File: src/rtl/drive_pkg.sv
// -----------------------------------------------------------------------------
// drive_pkg
// Shared definitions for the assist target-current sequencer and the blocks
// that reuse its incline limiter (e.g. brake regeneration).
//   drive_state_e   : sequencer FSM states
//   TORQUE_MIN_DEF  : default torque dead-band offset
//   CAD_THRESH      : cadence at or below this counts as "not turning"
//   CAD_OFFSET      : offset added to cadence to form the cadence factor
//   INCLINE_OFFSET  : bias added to the saturated incline
//   INCLINE_LIM     : upper bound of the incline factor (9-bit unsigned)
// -----------------------------------------------------------------------------
package drive_pkg;

    typedef enum logic [2:0] {
        IDLE  = 3'd0,
        PREP  = 3'd1,
        MUL_S = 3'd2,
        MUL_C = 3'd3,
        MUL_I = 3'd4,
        UPD   = 3'd5
    } drive_state_e;

    localparam logic [11:0] TORQUE_MIN_DEF = 12'h380;
    localparam int          CAD_THRESH     = 1;
    localparam int          CAD_OFFSET     = 32;
    localparam int          INCLINE_OFFSET = 256;
    localparam int          INCLINE_LIM    = 511;

endpackage

File: src/rtl/incline_limiter.sv
// -----------------------------------------------------------------------------
// incline_limiter
// Combinational incline conditioning: saturate the signed incline to a signed
// 10-bit range (-512..+511), bias it by +256, then clamp to 0..511.
//   incline     in  INCLINE_W  signed incline reading
//   incline_lim out 9          unsigned incline factor 0..511
// -----------------------------------------------------------------------------
module incline_limiter
    import drive_pkg::*;
#(
    parameter int INCLINE_W = 13
) (
    input  logic signed [INCLINE_W-1:0] incline,
    output logic        [8:0]           incline_lim
);

    // Internal width leaves headroom for the +256 bias on the saturated value.
    localparam int XW = ((INCLINE_W > 10) ? INCLINE_W : 10) + 2;

    localparam logic signed [XW-1:0] SAT_HI = XW'(INCLINE_LIM);
    localparam logic signed [XW-1:0] SAT_LO = -SAT_HI - XW'(1);
    localparam logic signed [XW-1:0] OFS    = XW'(INCLINE_OFFSET);

    logic signed [XW-1:0] inc_x;
    logic signed [XW-1:0] inc_sat;
    logic signed [XW-1:0] inc_ofs;

    always_comb begin
        inc_x = {{(XW-INCLINE_W){incline[INCLINE_W-1]}}, incline};

        if (inc_x > SAT_HI) begin
            inc_sat = SAT_HI;
        end else if (inc_x < SAT_LO) begin
            inc_sat = SAT_LO;
        end else begin
            inc_sat = inc_x;
        end

        inc_ofs = inc_sat + OFS;

        if (inc_ofs < 0) begin
            incline_lim = 9'd0;
        end else if (inc_ofs > SAT_HI) begin
            incline_lim = 9'd511;
        end else begin
            incline_lim = inc_ofs[8:0];
        end
    end

endmodule

File: src/rtl/desired_drive_seq.sv
// -----------------------------------------------------------------------------
// desired_drive_seq
// Time-multiplexed target-current calculator. On start it captures the rider
// inputs, then forms (torque-deadband) * scale * cadence_factor * incline_lim
// with one shared multiplier over three cycles, saturates the scaled product
// and (optionally) slew-limits the registered target current.
//
//   clk, rst_n   clock, asynchronous active-low reset
//   start        one-cycle request; accepted only in IDLE
//   avg_torque   unsigned pedal torque
//   cadence      cadence count
//   not_pedaling forces target_curr to 0 on update (bypasses slew)
//   incline      signed incline
//   scale        assist level 0..7
//   target_curr  registered target current, holds between updates
//   done         one-cycle pulse when target_curr is updated
//   busy         high from the cycle after an accepted start until done
//   state_dbg    current FSM state (drive_state_e encoding)
//
// Handshake: a start seen while busy=0 is accepted at that clock edge; busy is
// high for the next five cycles; done pulses for one cycle with the new
// target_curr while busy is low again, and a start during that done cycle is
// accepted. Starts while busy are dropped.
// -----------------------------------------------------------------------------
module desired_drive_seq
    import drive_pkg::*;
#(
    parameter int                    TORQUE_W   = 12,
    parameter int                    INCLINE_W  = 13,
    parameter int                    CURR_W     = 12,
    parameter logic [TORQUE_W-1:0]   TORQUE_MIN = TORQUE_W'(TORQUE_MIN_DEF),
    parameter int                    SHIFT      = 15,
    parameter bit                    SLEW_EN    = 1'b1,
    parameter logic [CURR_W-1:0]     SLEW_STEP  = CURR_W'(12'h100)
) (
    input  logic                        clk,
    input  logic                        rst_n,
    input  logic                        start,
    input  logic [TORQUE_W-1:0]         avg_torque,
    input  logic [4:0]                  cadence,
    input  logic                        not_pedaling,
    input  logic signed [INCLINE_W-1:0] incline,
    input  logic [2:0]                  scale,
    output logic [CURR_W-1:0]           target_curr,
    output logic                        done,
    output logic                        busy,
    output logic [2:0]                  state_dbg
);

    localparam int PROD_W = TORQUE_W + 18;
    localparam int HI     = SHIFT + CURR_W;

    // Registered state
    drive_state_e                state_q, state_d;
    logic [TORQUE_W-1:0]         avg_q, avg_d;
    logic [4:0]                  cad_q, cad_d;
    logic                        np_q, np_d;
    logic signed [INCLINE_W-1:0] incl_q, incl_d;
    logic [2:0]                  scale_q, scale_d;
    logic [8:0]                  incl_lim_q, incl_lim_d;
    logic [5:0]                  cad_f_q, cad_f_d;
    logic [PROD_W-1:0]           acc_q, acc_d;
    logic [CURR_W-1:0]           tc_q, tc_d;
    logic                        done_q, done_d;
    logic                        busy_q, busy_d;

    // Combinational helpers
    logic [8:0]          incl_lim_c;
    logic [TORQUE_W-1:0] torque_pos_c;
    logic [5:0]          cad_f_c;
    logic [8:0]          mul_op;
    logic [PROD_W-1:0]   mul_res;
    logic                ovf_c;
    logic [CURR_W-1:0]   new_c;
    logic [CURR_W-1:0]   slew_c;

    incline_limiter #(
        .INCLINE_W (INCLINE_W)
    ) u_incline_limiter (
        .incline     (incl_q),
        .incline_lim (incl_lim_c)
    );

    // Operand preparation from the captured inputs
    always_comb begin
        torque_pos_c = (avg_q > TORQUE_MIN) ? (avg_q - TORQUE_MIN) : '0;
        cad_f_c      = (cad_q > 5'(CAD_THRESH)) ? ({1'b0, cad_q} + 6'(CAD_OFFSET)) : 6'd0;
    end

    // Shared multiplier: the second operand is chosen by the current phase.
    always_comb begin
        case (state_q)
            MUL_S:   mul_op = {6'd0, scale_q};
            MUL_C:   mul_op = {3'd0, cad_f_q};
            MUL_I:   mul_op = incl_lim_q;
            default: mul_op = 9'd0;
        endcase
        mul_res = acc_q * PROD_W'(mul_op);
    end

    // Saturate the scaled product, then compute the slew-limited step.
    always_comb begin
        ovf_c = |acc_q[PROD_W-1:HI];
        new_c = ovf_c ? '1 : acc_q[HI-1:SHIFT];

        if (new_c > tc_q) begin
            slew_c = ((new_c - tc_q) > SLEW_STEP) ? (tc_q + SLEW_STEP) : new_c;
        end else begin
            slew_c = ((tc_q - new_c) > SLEW_STEP) ? (tc_q - SLEW_STEP) : new_c;
        end
    end

    // Next-state logic
    always_comb begin
        state_d    = state_q;
        avg_d      = avg_q;
        cad_d      = cad_q;
        np_d       = np_q;
        incl_d     = incl_q;
        scale_d    = scale_q;
        incl_lim_d = incl_lim_q;
        cad_f_d    = cad_f_q;
        acc_d      = acc_q;
        tc_d       = tc_q;
        done_d     = 1'b0;
        busy_d     = busy_q;

        case (state_q)
            IDLE: begin
                if (start) begin
                    avg_d   = avg_torque;
                    cad_d   = cadence;
                    np_d    = not_pedaling;
                    incl_d  = incline;
                    scale_d = scale;
                    busy_d  = 1'b1;
                    state_d = PREP;
                end
            end
            PREP: begin
                incl_lim_d = incl_lim_c;
                cad_f_d    = cad_f_c;
                acc_d      = PROD_W'(torque_pos_c);
                state_d    = MUL_S;
            end
            MUL_S: begin
                acc_d   = mul_res;
                state_d = MUL_C;
            end
            MUL_C: begin
                acc_d   = mul_res;
                state_d = MUL_I;
            end
            MUL_I: begin
                acc_d   = mul_res;
                state_d = UPD;
            end
            UPD: begin
                // Safety cut: not pedaling drops the current at once.
                if (np_q) begin
                    tc_d = '0;
                end else if (SLEW_EN) begin
                    tc_d = slew_c;
                end else begin
                    tc_d = new_c;
                end
                done_d  = 1'b1;
                busy_d  = 1'b0;
                state_d = IDLE;
            end
            default: begin
                busy_d  = 1'b0;
                state_d = IDLE;
            end
        endcase
    end

    always_ff @(posedge clk or negedge rst_n) begin
        if (!rst_n) begin
            state_q    <= IDLE;
            avg_q      <= '0;
            cad_q      <= '0;
            np_q       <= 1'b0;
            incl_q     <= '0;
            scale_q    <= '0;
            incl_lim_q <= '0;
            cad_f_q    <= '0;
            acc_q      <= '0;
            tc_q       <= '0;
            done_q     <= 1'b0;
            busy_q     <= 1'b0;
        end else begin
            state_q    <= state_d;
            avg_q      <= avg_d;
            cad_q      <= cad_d;
            np_q       <= np_d;
            incl_q     <= incl_d;
            scale_q    <= scale_d;
            incl_lim_q <= incl_lim_d;
            cad_f_q    <= cad_f_d;
            acc_q      <= acc_d;
            tc_q       <= tc_d;
            done_q     <= done_d;
            busy_q     <= busy_d;
        end
    end

    assign target_curr = tc_q;
    assign done        = done_q;
    assign busy        = busy_q;
    assign state_dbg   = state_q;

endmodule

File: config.mk
export PLATFORM = ihp-sg13g2
export DESIGN_NAME = desired_drive_seq
export DESIGN_NICKNAME = d
export VERILOG_FILES = /design/src/rtl/drive_pkg.sv /design/src/rtl/incline_limiter.sv /design/src/rtl/desired_drive_seq.sv
export SDC_FILE = /design/constraint.sdc
export NUM_CORES = 1
export LEC_CHECK = 0
export BUFFER_PORTS_ARGS = -buffer_cell sg13g2_buf_2
export CORE_ASPECT_RATIO = 1.1
export CORE_MARGIN = 20
export CORE_UTILIZATION = 52
export DETAILED_ROUTE_END_ITERATION = 16
export GPL_TIMING_DRIVEN = 0
export PLACE_DENSITY_LB_ADDON = 0.08
export SLEW_MARGIN = 20
export SYNTH_ARGS = -nofsm -noshare
export SYNTH_HDL_FRONTEND = slang
export SYNTH_SLANG_ARGS = --single-unit
export TNS_END_PERCENT = 50
File: constraint.sdc
create_clock -name clk -period 3.14 [get_ports clk]
set_input_delay 0.628 -clock clk [delete_from_list [all_inputs] [get_ports clk]]
set_output_delay 0.628 -clock clk [all_outputs]
set_load 0.005 [all_outputs]
File: ihp-sg13g2_excerpts/config.mk
# Excerpt of ihp-sg13g2/config.mk
# A value set with ?= is a default, which the design's own settings replace.
export DONT_USE_CELLS += \
sg13g2_lgcp_1 \
sg13g2_sighold \
sg13g2_slgcp_1 \
sg13g2_dfrbp_2
export CORE_MARGIN ?= 17.5
export PLACE_DENSITY ?= 0.65
export MIN_ROUTING_LAYER    ?= Metal2
export MAX_ROUTING_LAYER    ?= Metal5
File: ihp-sg13g2_excerpts/tech.lef
# Excerpt of ihp-sg13g2/lef/sg13g2_tech.lef
LAYER Metal1
  TYPE ROUTING ;
  DIRECTION HORIZONTAL ;
  PITCH 0.42 ;
  WIDTH 0.16 ;
END Metal1
LAYER Metal2
  TYPE ROUTING ;
  DIRECTION VERTICAL ;
  PITCH 0.48 ;
  WIDTH 0.20 ;
END Metal2
LAYER Metal3
  TYPE ROUTING ;
  DIRECTION HORIZONTAL ;
  PITCH 0.42 ;
  WIDTH 0.20 ;
END Metal3
LAYER Metal4
  TYPE ROUTING ;
  DIRECTION VERTICAL ;
  PITCH 0.48 ;
  WIDTH 0.20 ;
END Metal4
LAYER Metal5
  TYPE ROUTING ;
  DIRECTION HORIZONTAL ;
  PITCH 0.42 ;
  WIDTH 0.20 ;
END Metal5
# Excerpt of ihp-sg13g2/lef/sg13g2_stdcell.lef
SITE CoreSite
  CLASS CORE ;
  SIZE 0.48 BY 3.78 ;
END CoreSite
File: ihp-sg13g2_excerpts/setRC.tcl
# Excerpt of ihp-sg13g2/setRC.tcl
# Resistance in kohm and capacitance in pF, per um of wire. Final timing uses extracted values instead.
set_layer_rc -layer Metal2 -resistance 2.53519E-03 -capacitance 1.69121E-04
set_layer_rc -layer Metal3 -resistance 1.54329E-03 -capacitance 1.82832E-04
set_layer_rc -layer Metal4 -resistance 6.31424E-04 -capacitance 1.66454E-04
set_layer_rc -layer Metal5 -resistance 6.84051E-04 -capacitance 8.57431E-05
set_wire_rc -signal -resistance 2.07259E-03 -capacitance 1.73072E-04
set_wire_rc -clock -resistance 2.48603E-03 -capacitance 1.44812E-04
File: ihp-sg13g2_excerpts/cells.lib
/* Excerpt of the cell library that the flow read, with its values unchanged. Cells: for some kinds
   of gate, the type with the most instances after synthesis of run 1. Some cells of the worst setup
   path after layout of run 1 are included. Delay tables are given for some arcs of that path, cut
   to the rows and columns near its slews and loads. Where several tables fit an arc's edges, the
   slowest sets its delay; tables that set no delay on this path are left out. The other tables are
   samples, cut to their first index points. Everything else is left out. */
/* ihp-sg13g2/lib/sg13g2_stdcell_typ_1p20V_25C.lib */
library (sg13g2_stdcell_typ_1p20V_25C) {
  delay_model : table_lookup;
  capacitive_load_unit (1,pf);
  leakage_power_unit : "1pW";
  time_unit : "1ns";
  voltage_unit : "1V";
  nom_temperature : 25;
  nom_voltage : 1.2;
  operating_conditions (sg13g2_stdcell_typ_1p20V_25C) {
    process : 1;
    temperature : 25;
    voltage : 1.2;
  }
  power_lut_template (POWER_7x7ds1) {
    variable_1 : input_transition_time;
    variable_2 : total_output_net_capacitance;
  }
  lu_table_template (TIMING_DELAY_7x7ds1) {
    variable_1 : input_net_transition;
    variable_2 : total_output_net_capacitance;
  }
  cell (sg13g2_a22oi_1) {
    area : 10.8486;
    pin (Y) {
      direction : "output";
      function : "!((A1*A2)+(B1*B2))";
      timing () {
        related_pin : "B1";
        timing_sense : negative_unate;
        timing_type : combinational;
        when : "(A1 * !A2)";
        cell_rise (TIMING_DELAY_7x7ds1) {
          index_1 ("0.0186, 0.0966, 0.174");
          index_2 ("0.001, 0.0234");
          values ( \
            "0.0570122, 0.189285", \
            "0.0875936, 0.225227", \
            "0.108453, 0.259634" \
          );
        }
      }
    }
    pin (A1) {
      direction : "input";
      capacitance : 0.00310361;
      rise_capacitance : 0.00308057;
      fall_capacitance : 0.00312665;
    }
    pin (A2) {
      direction : "input";
      capacitance : 0.00309569;
      rise_capacitance : 0.00314706;
      fall_capacitance : 0.00304433;
    }
    pin (B1) {
      direction : "input";
      capacitance : 0.00303787;
      rise_capacitance : 0.00317505;
      fall_capacitance : 0.0029007;
    }
    pin (B2) {
      direction : "input";
      capacitance : 0.00301539;
      rise_capacitance : 0.00307879;
      fall_capacitance : 0.002952;
    }
  }
  cell (sg13g2_and2_1) {
    area : 9.072;
    pin (X) {
      direction : "output";
      function : "(A*B)";
      timing () {
        related_pin : "B";
        timing_sense : positive_unate;
        timing_type : combinational;
        cell_fall (TIMING_DELAY_7x7ds1) {
          index_1 ("0.0186, 0.0966");
          index_2 ("0.001, 0.0234");
          values ( \
            "0.0614448, 0.117965", \
            "0.0973659, 0.155017" \
          );
        }
      }
    }
    pin (A) {
      direction : "input";
      capacitance : 0.00254256;
      rise_capacitance : 0.00254437;
      fall_capacitance : 0.00254074;
    }
    pin (B) {
      direction : "input";
      capacitance : 0.00253612;
      rise_capacitance : 0.0025895;
      fall_capacitance : 0.00248274;
    }
  }
  cell (sg13g2_buf_2) {
    area : 9.072;
    pin (X) {
      direction : "output";
      function : "A";
      timing () {
        related_pin : "A";
        timing_sense : positive_unate;
        timing_type : combinational;
        cell_rise (TIMING_DELAY_7x7ds1) {
          index_1 ("0.0966, 0.174, 0.3294");
          index_2 ("0.001, 0.0468, 0.078");
          values ( \
            "0.0935084, 0.164723, 0.20844", \
            "0.117733, 0.190429, 0.234213", \
            "0.152792, 0.229717, 0.272788" \
          );
        }
      }
    }
    pin (A) {
      direction : "input";
      capacitance : 0.00261926;
      rise_capacitance : 0.002663;
      fall_capacitance : 0.00257552;
    }
  }
  cell (sg13g2_mux2_1) {
    area : 18.144;
    pin (X) {
      direction : "output";
      function : "(!S*A0)+(S*A1)";
      timing () {
        related_pin : "S";
        timing_sense : negative_unate;
        timing_type : combinational;
        when : "(A0 * !A1)";
        cell_fall (TIMING_DELAY_7x7ds1) {
          index_1 ("0.0186, 0.0966, 0.174");
          index_2 ("0.001, 0.0234");
          values ( \
            "0.138607, 0.204684", \
            "0.171992, 0.237997", \
            "0.193266, 0.259153" \
          );
        }
      }
    }
    pin (A0) {
      direction : "input";
      capacitance : 0.00278055;
      rise_capacitance : 0.00282301;
      fall_capacitance : 0.00273808;
    }
    pin (A1) {
      direction : "input";
      capacitance : 0.00288461;
      rise_capacitance : 0.0029269;
      fall_capacitance : 0.00284232;
    }
    pin (S) {
      direction : "input";
      capacitance : 0.00505031;
      rise_capacitance : 0.00509659;
      fall_capacitance : 0.00500403;
    }
  }
  cell (sg13g2_nand2_1) {
    area : 7.2576;
    cell_leakage_power : 81.2456;
    pin (Y) {
      direction : "output";
      function : "!(A*B)";
      internal_power () {
        related_pin : "B";
        rise_power (POWER_7x7ds1) {
          index_1 ("0.0186, 0.0966");
          index_2 ("0.001, 0.0234, 0.039");
          values ( \
            "0.00191815, 0.00206323, 0.00203896", \
            "0.00176814, 0.00192937, 0.00193448" \
          );
        }
      }
    }
    pin (A) {
      direction : "input";
      capacitance : 0.00288593;
      rise_capacitance : 0.00292764;
      fall_capacitance : 0.00284422;
    }
    pin (B) {
      direction : "input";
      capacitance : 0.00297812;
      rise_capacitance : 0.00309603;
      fall_capacitance : 0.0028602;
    }
  }
  cell (sg13g2_nand3_1) {
    area : 9.072;
    pin (Y) {
      direction : "output";
      function : "!(A*B*C)";
      timing () {
        related_pin : "B";
        timing_sense : negative_unate;
        timing_type : combinational;
        cell_fall (TIMING_DELAY_7x7ds1) {
          index_1 ("0.0186, 0.0966, 0.174");
          index_2 ("0.001, 0.0234, 0.039");
          values ( \
            "0.0533148, 0.188643, 0.281644", \
            "0.0793009, 0.223065, 0.316535", \
            "0.0964369, 0.254611, 0.349713" \
          );
        }
      }
    }
    pin (A) {
      direction : "input";
      capacitance : 0.00287977;
      rise_capacitance : 0.00291574;
      fall_capacitance : 0.0028438;
    }
    pin (B) {
      direction : "input";
      capacitance : 0.00300949;
      rise_capacitance : 0.00311491;
      fall_capacitance : 0.00290407;
    }
    pin (C) {
      direction : "input";
      capacitance : 0.00297917;
      rise_capacitance : 0.00310025;
      fall_capacitance : 0.00285809;
    }
  }
  cell (sg13g2_o21ai_1) {
    area : 9.072;
    cell_leakage_power : 126.64;
    pin (Y) {
      direction : "output";
      function : "!((A1+A2)*B1)";
      timing () {
        related_pin : "A2";
        timing_sense : negative_unate;
        timing_type : combinational;
        cell_rise (TIMING_DELAY_7x7ds1) {
          index_1 ("0.0186, 0.0966");
          index_2 ("0.001, 0.0234");
          values ( \
            "0.0584838, 0.216364", \
            "0.0878974, 0.251992" \
          );
        }
      }
    }
    pin (A1) {
      direction : "input";
      capacitance : 0.00337155;
      rise_capacitance : 0.00346418;
      fall_capacitance : 0.00327892;
    }
    pin (A2) {
      direction : "input";
      capacitance : 0.0033406;
      rise_capacitance : 0.00352754;
      fall_capacitance : 0.00315366;
    }
    pin (B1) {
      direction : "input";
      capacitance : 0.00320963;
      rise_capacitance : 0.00329962;
      fall_capacitance : 0.00311964;
    }
  }
  cell (sg13g2_xnor2_1) {
    area : 14.5152;
    cell_leakage_power : 194.767;
    pin (Y) {
      direction : "output";
      function : "!(A^B)";
      timing () {
        related_pin : "A";
        timing_sense : non_unate;
        timing_type : combinational;
        cell_rise (TIMING_DELAY_7x7ds1) {
          index_1 ("0.0186, 0.0966, 0.174");
          index_2 ("0.001, 0.0234");
          values ( \
            "0.0543961, 0.186415", \
            "0.0819378, 0.218583", \
            "0.0990472, 0.246367" \
          );
        }
      }
      internal_power () {
        related_pin : "B";
        rise_power (POWER_7x7ds1) {
          index_1 ("0.0186, 0.0966, 0.174");
          index_2 ("0.001, 0.0234");
          values ( \
            "0.00795466, 0.0079216", \
            "0.00761747, 0.00777512", \
            "0.00762305, 0.00778906" \
          );
        }
      }
    }
    pin (A) {
      direction : "input";
      capacitance : 0.00562179;
      rise_capacitance : 0.00565498;
      fall_capacitance : 0.0055886;
    }
    pin (B) {
      direction : "input";
      capacitance : 0.00508831;
      rise_capacitance : 0.00510961;
      fall_capacitance : 0.00506701;
    }
  }
}
-- The excerpt's cells in the synthesized netlist of run 1
- instances and area (library cell ; number ; total area (um^2)):
    nand2_1 ; 317 ; 2300.7
    xnor2_1 ; 280 ; 4064.3
    o21ai_1 ; 208 ; 1887.0
    nand3_1 ; 82 ; 743.9
    and2_1 ; 63 ; 571.5
    a22oi_1 ; 54 ; 585.8
    mux2_1 ; 53 ; 961.6
    buf_2 ; 34 ; 308.4
    types not in the excerpt (31) ; 1146 ; 15175.6
    all cells ; 2237 ; 26598.9

-- Slew, load and delay along the final worst setup path of run 1
With extracted wires. A load is pins plus wire; the timer also models wire resistance, so a delay can differ from the table's value at that load.
- path type: flip-flop to flip-flop
- launch clock arrival: 0.2933 ns
- arcs (library cell ; pins ; transitions ; input wire delay (ns) ; input slew (ns) ; fanout ; load capacitance (pF) ; arc delay (ns)):
    dfrbpq_2 ; CLK -> Q ; rise -> rise ; 0.0000 ; 0.0290 ; 8 ; 0.0442 ; 0.2398
    mux2_1 ; S -> X ; rise -> fall ; 0.0004 ; 0.0992 ; 2 ; 0.0120 ; 0.2051
    a22oi_1 ; B1 -> Y ; fall -> rise ; 0.0002 ; 0.0600 ; 1 ; 0.0091 ; 0.1223
    buf_2 ; A -> X ; rise -> rise ; 0.0002 ; 0.1155 ; 2 ; 0.0249 ; 0.1364
    buf_8 ; A -> X ; rise -> rise ; 0.0009 ; 0.0626 ; 2 ; 0.0230 ; 0.0859
    buf_16 ; A -> X ; rise -> rise ; 0.0002 ; 0.0265 ; 4 ; 0.0419 ; 0.0677
    buf_16 ; A -> X ; rise -> rise ; 0.0008 ; 0.0243 ; 2 ; 0.0301 ; 0.0643
    buf_16 ; A -> X ; rise -> rise ; 0.0008 ; 0.0215 ; 7 ; 0.0525 ; 0.0668
    nand2b_2 ; A_N -> Y ; rise -> rise ; 0.0028 ; 0.0265 ; 3 ; 0.0116 ; 0.0877
    buf_1 ; A -> X ; rise -> rise ; 0.0002 ; 0.0514 ; 1 ; 0.0078 ; 0.0836
    xnor2_1 ; A -> Y ; rise -> rise ; 0.0001 ; 0.0412 ; 1 ; 0.0081 ; 0.1047
    xnor2_1 ; A -> Y ; rise -> rise ; 0.0001 ; 0.1054 ; 3 ; 0.0142 ; 0.1650
    [... 20 more ...] ; -- ; -- ; -- ; -- ; -- ; -- ; --
    buf_1 ; A -> X ; fall -> fall ; 0.0001 ; 0.0303 ; 1 ; 0.0038 ; 0.0644
    buf_1 ; A -> X ; fall -> fall ; 0.0000 ; 0.0221 ; 1 ; 0.0030 ; 0.0591
    buf_1 ; A -> X ; fall -> fall ; 0.0000 ; 0.0198 ; 1 ; 0.0031 ; 0.0583
    buf_1 ; A -> X ; fall -> fall ; 0.0000 ; 0.0199 ; 1 ; 0.0032 ; 0.0586
    buf_1 ; A -> X ; fall -> fall ; 0.0000 ; 0.0202 ; 1 ; 0.0052 ; 0.0636
    buf_1 ; A -> X ; fall -> fall ; 0.0001 ; 0.0256 ; 1 ; 0.0044 ; 0.0640
    buf_1 ; A -> X ; fall -> fall ; 0.0001 ; 0.0237 ; 1 ; 0.0051 ; 0.0650
    buf_1 ; A -> X ; fall -> fall ; 0.0001 ; 0.0256 ; 1 ; 0.0036 ; 0.0621
    and2_1 ; B -> X ; fall -> fall ; 0.0000 ; 0.0216 ; 2 ; 0.0087 ; 0.0822
    buf_1 ; A -> X ; fall -> fall ; 0.0001 ; 0.0368 ; 1 ; 0.0041 ; 0.0681
    o21ai_1 ; A2 -> Y ; fall -> rise ; 0.0000 ; 0.0233 ; 1 ; 0.0037 ; 0.0794
    nand3_1 ; B -> Y ; rise -> fall ; 0.0000 ; 0.0773 ; 1 ; 0.0076 ; 0.1145
- arrival time: 4.2968 ns
- data required time: 3.2995 ns
- path slack: -0.9973 ns

==> results of run 1 <==
## through the flow
| stage | TNS, ps | cells |
|---|---|---|
| after global routing | -20450 | 2607 |
| after CTS | -13620 | 2594 |
| final | -12610 | 2607 |
| after floorplan | -129 | 2237 |
| after global placement | -17200 | 2290 |
| after detailed placement | -37640 | 2384 |
## metal layers
layer | up-vias | routed length [um] | GRT usage
Metal5 | - | 45 | 0
Metal4 | 13 | 5220 | 0.0124
Metal3 | 670 | 27300 | 0.182
Metal2 | 7155 | 32400 | 0.293
Metal1 | 8225 | - | -
## timing repair
| item | in CTS | in global routing |
|---|---|---|
| setup buffers | 190 | 61 |
| endpoints found under the setup margin | 36 | 36 |
| resized for setup | 132 | 47 |
| pin swaps | 107 | 92 |
| cloned | 0 | 0 |
## state kept, by name, indices dropped and copies added, names as in the netlist
name,flops
cad_f_q,6
scale_q,3
cad_q,5
acc_q,30
incl_q,13
target_curr,12
np_q,1
avg_q,12
done,1
incl_lim_q,9
state_dbg,3
busy,1
## worst max path at each step
stage,start,to,slack [ps],depth (start not counted)
finish,state_dbg[0]$_DFFE_PN0P_,acc_q[8]$_DFFE_PN0P_,-1000,43
global route,state_dbg[0]$_DFFE_PN0P_,acc_q[28]$_DFFE_PN0P_,-1290,32
CTS,state_dbg[0]$_DFFE_PN0P_,acc_q[29]$_DFFE_PN0P_,-910,29
detailed placement,state_dbg[0]$_DFFE_PN0P_,acc_q[29]$_DFFE_PN0P_,-2310,31
global placement,state_dbg[0]$_DFFE_PN0P_,acc_q[29]$_DFFE_PN0P_,-1300,24
floorplan,state_dbg[1]$_DFFE_PN0P_,acc_q[28]$_DFFE_PN0P_,-40,27
## critical path, delay by kind of cell, from the launching register on
kind | cells | cell delay (ps)
xor+xnor | 2 | 270
flops | 1 | 240
mux | 1 | 210
compound gates | 6 | 740
simple gates | 4 | 320
buf+inv | 30 | 2210
## report_power, final
group | switching [uW] | internal, uW | total, uW
Combinational | 5550 | 4430 | 9980
Sequential | 220 | 2540 | 2760
Clock | 433 | 817 | 1250
## logic make-up after synthesis
kind of cell              Yosys count
buffers and inverters             285
muxes                              53
DFF                                96
and+or+nand+nor                   959
AOI/OAI and AO/OA                 475
xor gates and xnor gates          369
## cell usage in the layout, fill, tap and decap left out, types with 54 or more instances in the layout
cell	n
inv_1	55
nor2_1	148
nand3_1	82
a21oi_1	92
o21ai_1	208
a22oi_1	54
and2_1	61
xor2_1	89
buf_1	390
nand2b_1	102
xnor2_1	280
nand2_1	309
dfrbpq_1	92
buf_2	126
a21o_1	64
## layout make-up
class	instances	area, um^2
inverters	55	299
plain buffers	216	2210
fillers	2900	19400
clock buffers	32	858
flip-flops and latches	96	4710
multi-input cells	1856	19700
repair buffers	352	3260
==> metrics, run 1 <==
Yosys top cell by area dfrbpq_1; Synth Net Count around 2.3k; Die W 256 um; initial antenna violation count 0; largest family of logic cells by synthesized area simple AND/OR/NAND/NOR gates; die area slightly above 70,000 um^2; Max Cap Viol 0; via count 16.1k; routed len/inst 24.9 um; CTS tree built; ant diodes 0; Final HPWL DP just over 50,000 um; share of layout cells above drive strength 1 0.115; leakage 1.38 uW; Min Hold Slack approximately 290 ps; dpl cell area 27,800 um^2; final worst-path cycle share 1.32; R2R cell count 43; worst slew pin tran approximately 340 ps; Critical-path top delay cell dfrbpq_2; hold_sp incl_lim_q[4]$_DFFE_PN0P_; I/O pins 54; post-synth top area share 0.177; DRC 0; CTS Sinks between 90 and 100; crit-path most repeated cell buf_1; Hold WC Path Type reg -> reg; Tapcells 0; Area Growth Syn to Fin 16.5%; RePlAce Congestion about 0.50; R2R Path Start state_dbg[0]$_DFFE_PN0P_; xor/xnor share of the synthesized area 0.201; Root Driver buf_8; Worst Setup End Kind flop; CP arrival 4300 ps; vias in the first global route about 15k; count leader, synth nand2_1; Pwr Density 451 nW/um^2; Setup violations, final 29; I/O Buffers 53; Die Y approximately 280 um; initial DRC count 954; Core Area slightly above 50,000 um^2; Compound-Gate Fraction of Synth Area 0.182; fmax 0.242 GHz; final hold viol count 0; Yosys reg bits between 90 and 100; drt first pass iters 4; Synth Area per Inst between 10 and 15 um^2; Required @ worst endpoint between 3000 and 4000 ps; CTS Buffer Depth 2; routed wire length roughly 65,000 um; Synth Cell Area between 20,000 and 30,000 um^2; CP max stage delay about 240 ps; Startpoint Class flop; CTS H-tree depth 4; first-pass GRT wire length 100,000 um; Mapped Cells 2,237; GR Overflow Total 0; failing checks max-fanout violations, negative setup slack; max-slew violations 0; fin crit period a little over 4000 ps; Hold Path Sink incl_lim_q[4]$_DFFE_PN0P_; Core Util, Final 0.615; Post-CTS Hold Fix Bufs 0; Starting Density 0.528; simple-gate share of the synthesized area 0.309; yosys warns 1; Final Net Count 2,631; max-fanout violation count 1; vias per cell 6.16; crit path kind reg -> reg; mux share of post-synthesis cell area 0.0362; status finished, violations left; worst vdd ir around 0.017 V; Worst-Skew Late Latency about 300 ps; antenna viol nets, final 0; crit path max fanout 8; largest net degree at the start of global routing 17; top cells by area, synth dfrbpq_1 (18%), xnor2_1 (15%), nand2_1 (8.6%); most frequent cells after synthesis nand2_1 (317), xnor2_1 (280), o21ai_1 (208), buf_1 (160), nor2_1 (155); Post-Route Skew a little under 10 ps; RR Endpoint acc_q[8]$_DFFE_PN0P_; Reg2Reg Setup Slack -1000 ps; ys flop type dfrbpq_1; pre-CTS setup slack -2310 ps; register area share after synthesis 0.177; RSZ-0062 raised after global routing yes; Slew HR 0.864; FP Rows between 60 and 70; total track usage 0.119; CTS Buf Count 17; fin worst setup slack -997 ps; Clock Pin Slew Worst Setup and Hold Paths 30 ps; Netlist cell types 39; Tot Pwr 14,000 uW; Hold Path Depth 2; final design area excluding fillers 31,000 um^2
Note: power is estimated with default switching activity, not from simulation.
==> inputs of run 2 (changes only) <==
--- a/config.mk
+++ b/config.mk
@@ -8,7 +8,7 @@
 export BUFFER_PORTS_ARGS = -buffer_cell sg13g2_buf_2
 export CORE_ASPECT_RATIO = 1.1
 export CORE_MARGIN = 20
-export CORE_UTILIZATION = 52
+export CORE_UTILIZATION = 50
 export DETAILED_ROUTE_END_ITERATION = 16
 export GPL_TIMING_DRIVEN = 0
 export PLACE_DENSITY_LB_ADDON = 0.08
==> metrics, run 2 (synthesis results as in run 1) <==
CTS tree built; FP Rows 63 (+1.6%); Clock Pin Slew Worst Setup and Hold Paths 30 ps (about the same); max-fanout violation count 1 (unchanged); CP max stage delay 240 ps (about the same); routed wire length 65,000 um (+0.12%); CTS Sinks 96 (unchanged); initial antenna violation count 0 (unchanged); Critical-path top delay cell a221oi_1; status finished, violations left; RSZ-0062 raised after global routing yes; routed len/inst 25.3 um (+1.6%); vias in the first global route 15.2k (-1.9%); largest net degree at the start of global routing 17 (unchanged); die area 73,300 um^2 (+3.4%); RePlAce Congestion 0.503 (-0.24%); Post-Route Skew 11.9 ps (+2.00 ps); ant diodes 0 (unchanged); Top Registers acc_q (30), incl_q (13); max-slew violations 0 (unchanged); Tapcells 0 (unchanged); Reg with most FFs acc_q; storage element area 4710 um^2 (about the same); first-pass GRT wire length 99,400 um (-0.64%); Final Net Count 2,593 (-1.4%); Pwr Density 450 nW/um^2 (-0.32%); Slew HR 0.869 (+0.00465); final worst-path cycle share 1.29 (-0.0325); Required @ worst endpoint 3310 ps (about the same); Area Growth Syn to Fin 15.8%; I/O Buffers 53 (unchanged); DRC 0 (unchanged); fmax 0.248 GHz (+2.5%); Die W 260 um (+1.7%); initial DRC count 802 (-16%); failing checks max-fanout violations, negative setup slack; Setup violations, final 29 (unchanged); most frequent cells in the layout buf_1 (355), nand2_1 (308), xnor2_1 (280), o21ai_1 (208), nor2_1 (144); placed insts 2,385 (+0.042%); Final Non-Filler Cells 2,569 (-1.5%); dpl cell area 27,800 um^2 (about the same); fin worst setup slack -895 ps (+102 ps); crit path kind reg -> reg; CP arrival 4210 ps (-90 ps); drt first pass iters 5 (+1); share of layout cells above drive strength 1 0.115 (-0.000238); CTS Buf Count 17 (unchanged); multi-input logic area 19,600 um^2 (-0.15%); vias per cell 6.26 (+1.7%); most common cell after layout, fill and taps aside buf_1; fillers 3,061 (+5.6%); I/O pins 54 (unchanged); Worst Setup End Kind flop; GR Overflow Total 0 (unchanged); Post-CTS Hold Fix Bufs 0 (unchanged); antenna viol nets, final 0 (unchanged); Worst-Skew Late Latency 310 ps (about the same); Die Y 282 um (+1.7%); CTS Buffer Depth 2 (unchanged); worst vdd ir 0.00933 V (-46%); final hold viol count 0 (unchanged); Final HPWL DP 50,900 um (+0.49%); Tot Pwr 13,900 uW (-0.95%); final design area excluding fillers 30,800 um^2 (-0.63%); Hold WC Path Type reg -> reg; Core Area 52,200 um^2 (+3.7%); fin crit period 4040 ps (-102 ps); total track usage 0.114 (-0.00506); crit path max fanout 7 (-1); Startpoint Class flop; max reg flops 30 (unchanged); Starting Density 0.509 (-0.0186); worst slew pin tran 329 ps (-11.7 ps); via count 16.1k (+0.19%); Max Cap Viol 0 (unchanged); leakage 1.50 uW (+9.0%); Core Util, Final 0.590 (-0.0254); Root Driver buf_8; CTS H-tree depth 4 (unchanged)
## run 2: changes by cell type in the layout (fill, tap and decap cells not counted), sizes merged
cell  previous run  this run
buf            600       562
## run 2: worst max-delay path: cells and delay by family, from the launching register on
| family | cells | cell delay (ps) |
|---|---|---|
| compound gates | 9 | 1130 |
| xor+xnor | 2 | 190 |
| buf+inv | 11 | 1110 |
| flops | 1 | 220 |
| mux | 1 | 180 |
| simple gates | 8 | 1030 |
## run 2: timing repair
action,CTS,global route
endpoints found under the setup margin,35,34
resized for setup,147,29
setup buffers,161,36
pin swaps,125,60
## run 2: per-stage QoR
step | hold slack [ps] | worst slack, ps | setup TNS [ps]
5_1_grt | 301 | -1280 | -20890
3_5_place_dp | 281 | -2380 | -39340
4_1_cts | 289 | -837 | -11240
3_3_place_gp | 275 | -1300 | -17030
6_report | 285 | -895 | -10640
2_1_floorplan | 261 | -43.7 | -129
## run 2: final timing paths
check	depth (start not counted)	slack (ps)	end	from
setup / recovery	31	-900	acc_q[29]$_DFFE_PN0P_	state_dbg[0]$_DFFE_PN0P_
hold / removal	2	280	incl_lim_q[4]$_DFFE_PN0P_	incl_lim_q[4]$_DFFE_PN0P_
setup reg to reg	31	-900	acc_q[29]$_DFFE_PN0P_	state_dbg[0]$_DFFE_PN0P_
hold reg to reg	2	280	incl_lim_q[4]$_DFFE_PN0P_	incl_lim_q[4]$_DFFE_PN0P_
max in group asynchronous	5	1610	avg_q[11]$_DFFE_PN0P_	rst_n
min in group asynchronous	2	740	acc_q[19]$_DFFE_PN0P_	rst_n
## run 2: where the power goes
| group | total (uW) | internal (uW) | switching, uW |
|---|---|---|---|
| Combinational | 9840 | 4320 | 5520 |
| Clock | 1260 | 817 | 438 |
| Sequential | 2750 | 2540 | 218 |
## run 2: cell type report
| cell class | count | share of cell area |
|---|---|---|
| clock buffer | 32 | 0.0279 |
| timing repair buffer | 317 | 0.100 |
| inverter | 55 | 0.00972 |
| multi-input combinational | 1856 | 0.637 |
| sequential | 96 | 0.153 |
| buffer | 213 | 0.0722 |
## run 2: metal layers
layer	wire length [um]	track usage	part of all wire
Metal5	349	0.00201	0.0054
Metal3	27800	0.180	0.43
Metal2	32900	0.279	0.51
Metal4	3950	0.00447	0.061
==> inputs of run 3 (changes only) <==
--- a/config.mk
+++ b/config.mk
@@ -11,6 +11,7 @@
 export CORE_UTILIZATION = 50
 export DETAILED_ROUTE_END_ITERATION = 16
 export GPL_TIMING_DRIVEN = 0
+export MAX_ROUTING_LAYER = Metal4
 export PLACE_DENSITY_LB_ADDON = 0.08
 export SLEW_MARGIN = 20
 export SYNTH_ARGS = -nofsm -noshare
==> metrics, run 3 (synthesis results as in run 1) <==
CP arrival 4240 ps (+30 ps); P_int 7690 uW (+0.17%); Switching Share 0.446 (about the same); fillers 3,060 (-0.033%); Worst Setup End Kind flop; first-pass GRT wire length 99,700 um (+0.38%); Reg with most FFs acc_q; failing checks max-fanout violations, negative setup slack; fin worst setup slack -912 ps (-16.7 ps); CTS H-tree depth 4 (unchanged); delay-heaviest family, CP buffers and inverters; initial DRC count 943 (+18%); largest net degree at the start of global routing 17 (unchanged); Starting Density 0.509 (unchanged); Net Sw Power 6180 uW (+0.20%); Core Util, Final 0.590 (about the same); crit-path most repeated cell o21ai_1; hold_sp incl_lim_q[4]$_DFFE_PN0P_; Hold WC Path Type reg -> reg; final worst-path cycle share 1.29 (+0.00533); Area Growth Syn to Fin 15.9% (about the same); Metal4 WL post-DR 3760 um (-4.7%); Min Hold Slack 286 ps (+1.83 ps); FP Rows 63 (unchanged); vias in the first global route 15.2k (+0.51%); Clock Pin Slew Worst Setup and Hold Paths 30 ps (about the same); CTS Buffer Depth 2 (unchanged); DRC 0 (unchanged); max-slew violations 0 (unchanged); Worst-Skew Late Latency 310 ps (about the same); I/O pins 54 (unchanged); most common cell after layout, fill and taps aside buf_1; routed wire length 65,200 um (+0.28%); Max Cap Viol 0 (unchanged); storage element area 4710 um^2 (unchanged); Required @ worst endpoint 3330 ps (+20 ps); Die W 260 um (unchanged); initial antenna violation count 0 (unchanged); Pwr Density 450 nW/um^2 (+0.11%); Slew HR 0.873 (+0.00383); WP buf/inv 13 (+2); Critical-path top delay cell a221oi_1; antenna viol nets, final 0 (unchanged); Die Y 282 um (unchanged); WL Metal2 33,300 um (+1.1%); Final Net Count 2,593 (unchanged); CTS Buf Count 17 (unchanged); vias per cell 6.21 (-0.81%); Final HPWL DP 50,900 um (unchanged); crit path kind reg -> reg; GR Overflow Total 0 (unchanged); Root Driver buf_8; worst vdd ir 0.00933 V (about the same); final hold viol count 0 (unchanged); Post-Route Skew 14.0 ps (+2.11 ps); Startpoint Class flop; crit path max fanout 8 (+1); worst slew pin tran 319 ps (-9.61 ps); sequential share of power 0.198 (about the same); routed len/inst 25.4 um (+0.28%); leakage 1.50 uW (about the same); max-fanout violation count 1 (unchanged); RSZ-0062 raised after global routing yes; CTS Sinks 96 (unchanged); CP max stage delay 240 ps (about the same); ant diodes 0 (unchanged); Tapcells 0 (unchanged); I/O Buffers 53 (unchanged); CTS tree built; CP startpoint state_dbg[1]$_DFFE_PN0P_; R2R Path Start state_dbg[1]$_DFFE_PN0P_; Top Registers acc_q (30), incl_q (13); share of layout cells above drive strength 1 0.116 (+0.000389); most frequent cells in the layout buf_1 (354), nand2_1 (308), xnor2_1 (280), o21ai_1 (208), nor2_1 (144); Setup violations, final 28 (-3.4%); placed insts 2,385 (unchanged); die area 73,300 um^2 (unchanged); max reg flops 30 (unchanged); wire length on Metal3 28,200 um (+1.3%); RePlAce Congestion 0.623 (+24%); fmax 0.247 GHz (-0.41%); Final Non-Filler Cells 2,569 (unchanged); drt first pass iters 5 (unchanged); status finished, violations left; clock share of power 0.091 (about the same); Core Area 52,200 um^2 (unchanged); fin crit period 4050 ps (+16.7 ps); total track usage 0.157 (+0.0438); multi-input logic area 19,600 um^2 (unchanged); combinational power share 0.711 (about the same); via count 16.0k (-0.81%)
run 3: worst reg2reg max path, delay by kind of cell (launching register included):
family,cells,stage delay [ps]
AND/OR/NAND/NOR,7,920
buffers and inverters,13,1360
XOR/XNOR,1,100
flip-flops,1,200
AO/OA/AOI/OAI,11,1360
run 3: metrics by stage:
stage | TNS [ps] | area (um^2) | power, uW | worst slack, ps
2_1_floorplan | -129 | 26700 | 9250 | -43.7
3_3_place_gp | -17030 | 27100 | 11000 | -1300
3_5_place_dp | -39340 | 27800 | 11500 | -2380
4_1_cts | -11240 | 30600 | 13700 | -837
5_1_grt | -20890 | 30800 | 14900 | -1280
6_report | -10730 | 30800 | 13900 | -912
run 3: path summary, 6_finish.rpt:
kind | to | slack (ps) | cells past startpoint
max in group asynchronous | avg_q[11]$_DFFE_PN0P_ | 1630 | 5
min in group asynchronous | acc_q[19]$_DFFE_PN0P_ | 770 | 2
worst min-delay path | incl_lim_q[4]$_DFFE_PN0P_ | 290 | 2
worst max register to register | acc_q[28]$_DFFE_PN0P_ | -910 | 32
worst max-delay path | acc_q[28]$_DFFE_PN0P_ | -910 | 32
worst min register to register | incl_lim_q[4]$_DFFE_PN0P_ | 290 | 2
run 3: layer usage:
layer   share of wire  GRT usage
Metal2           0.51      0.280
Metal3           0.43      0.181
Metal5              0          -
Metal4          0.058    0.00394
run 3: power by group through the flow:
stage                     clock network [uW]  logic, uW  registers [uW]
after global placement                     0       8250            2760
after global routing                    1320      10800            2800
final                                   1260       9870            2750
after floorplan                            0       6570            2680
after CTS                               1270       9660            2760
after detailed placement                   0       8700            2770
run 3: area by class of cell:
class | count | share of cell area
Sequential cell | 96 | 0.153
Multi-Input combinational cell | 1856 | 0.637
Clock buffer | 32 | 0.0278
Timing Repair Buffer | 317 | 0.0999
Inverter | 55 | 0.00971
Buffer | 213 | 0.0729
run 3: timing repair:
action | in CTS | in global routing
cloned | 0 | 0
setup buffers | 161 | 36
resized for setup | 147 | 31
hold buffers | 0 | 0
pin swaps | 125 | 60
endpoints found under the setup margin | 35 | 34
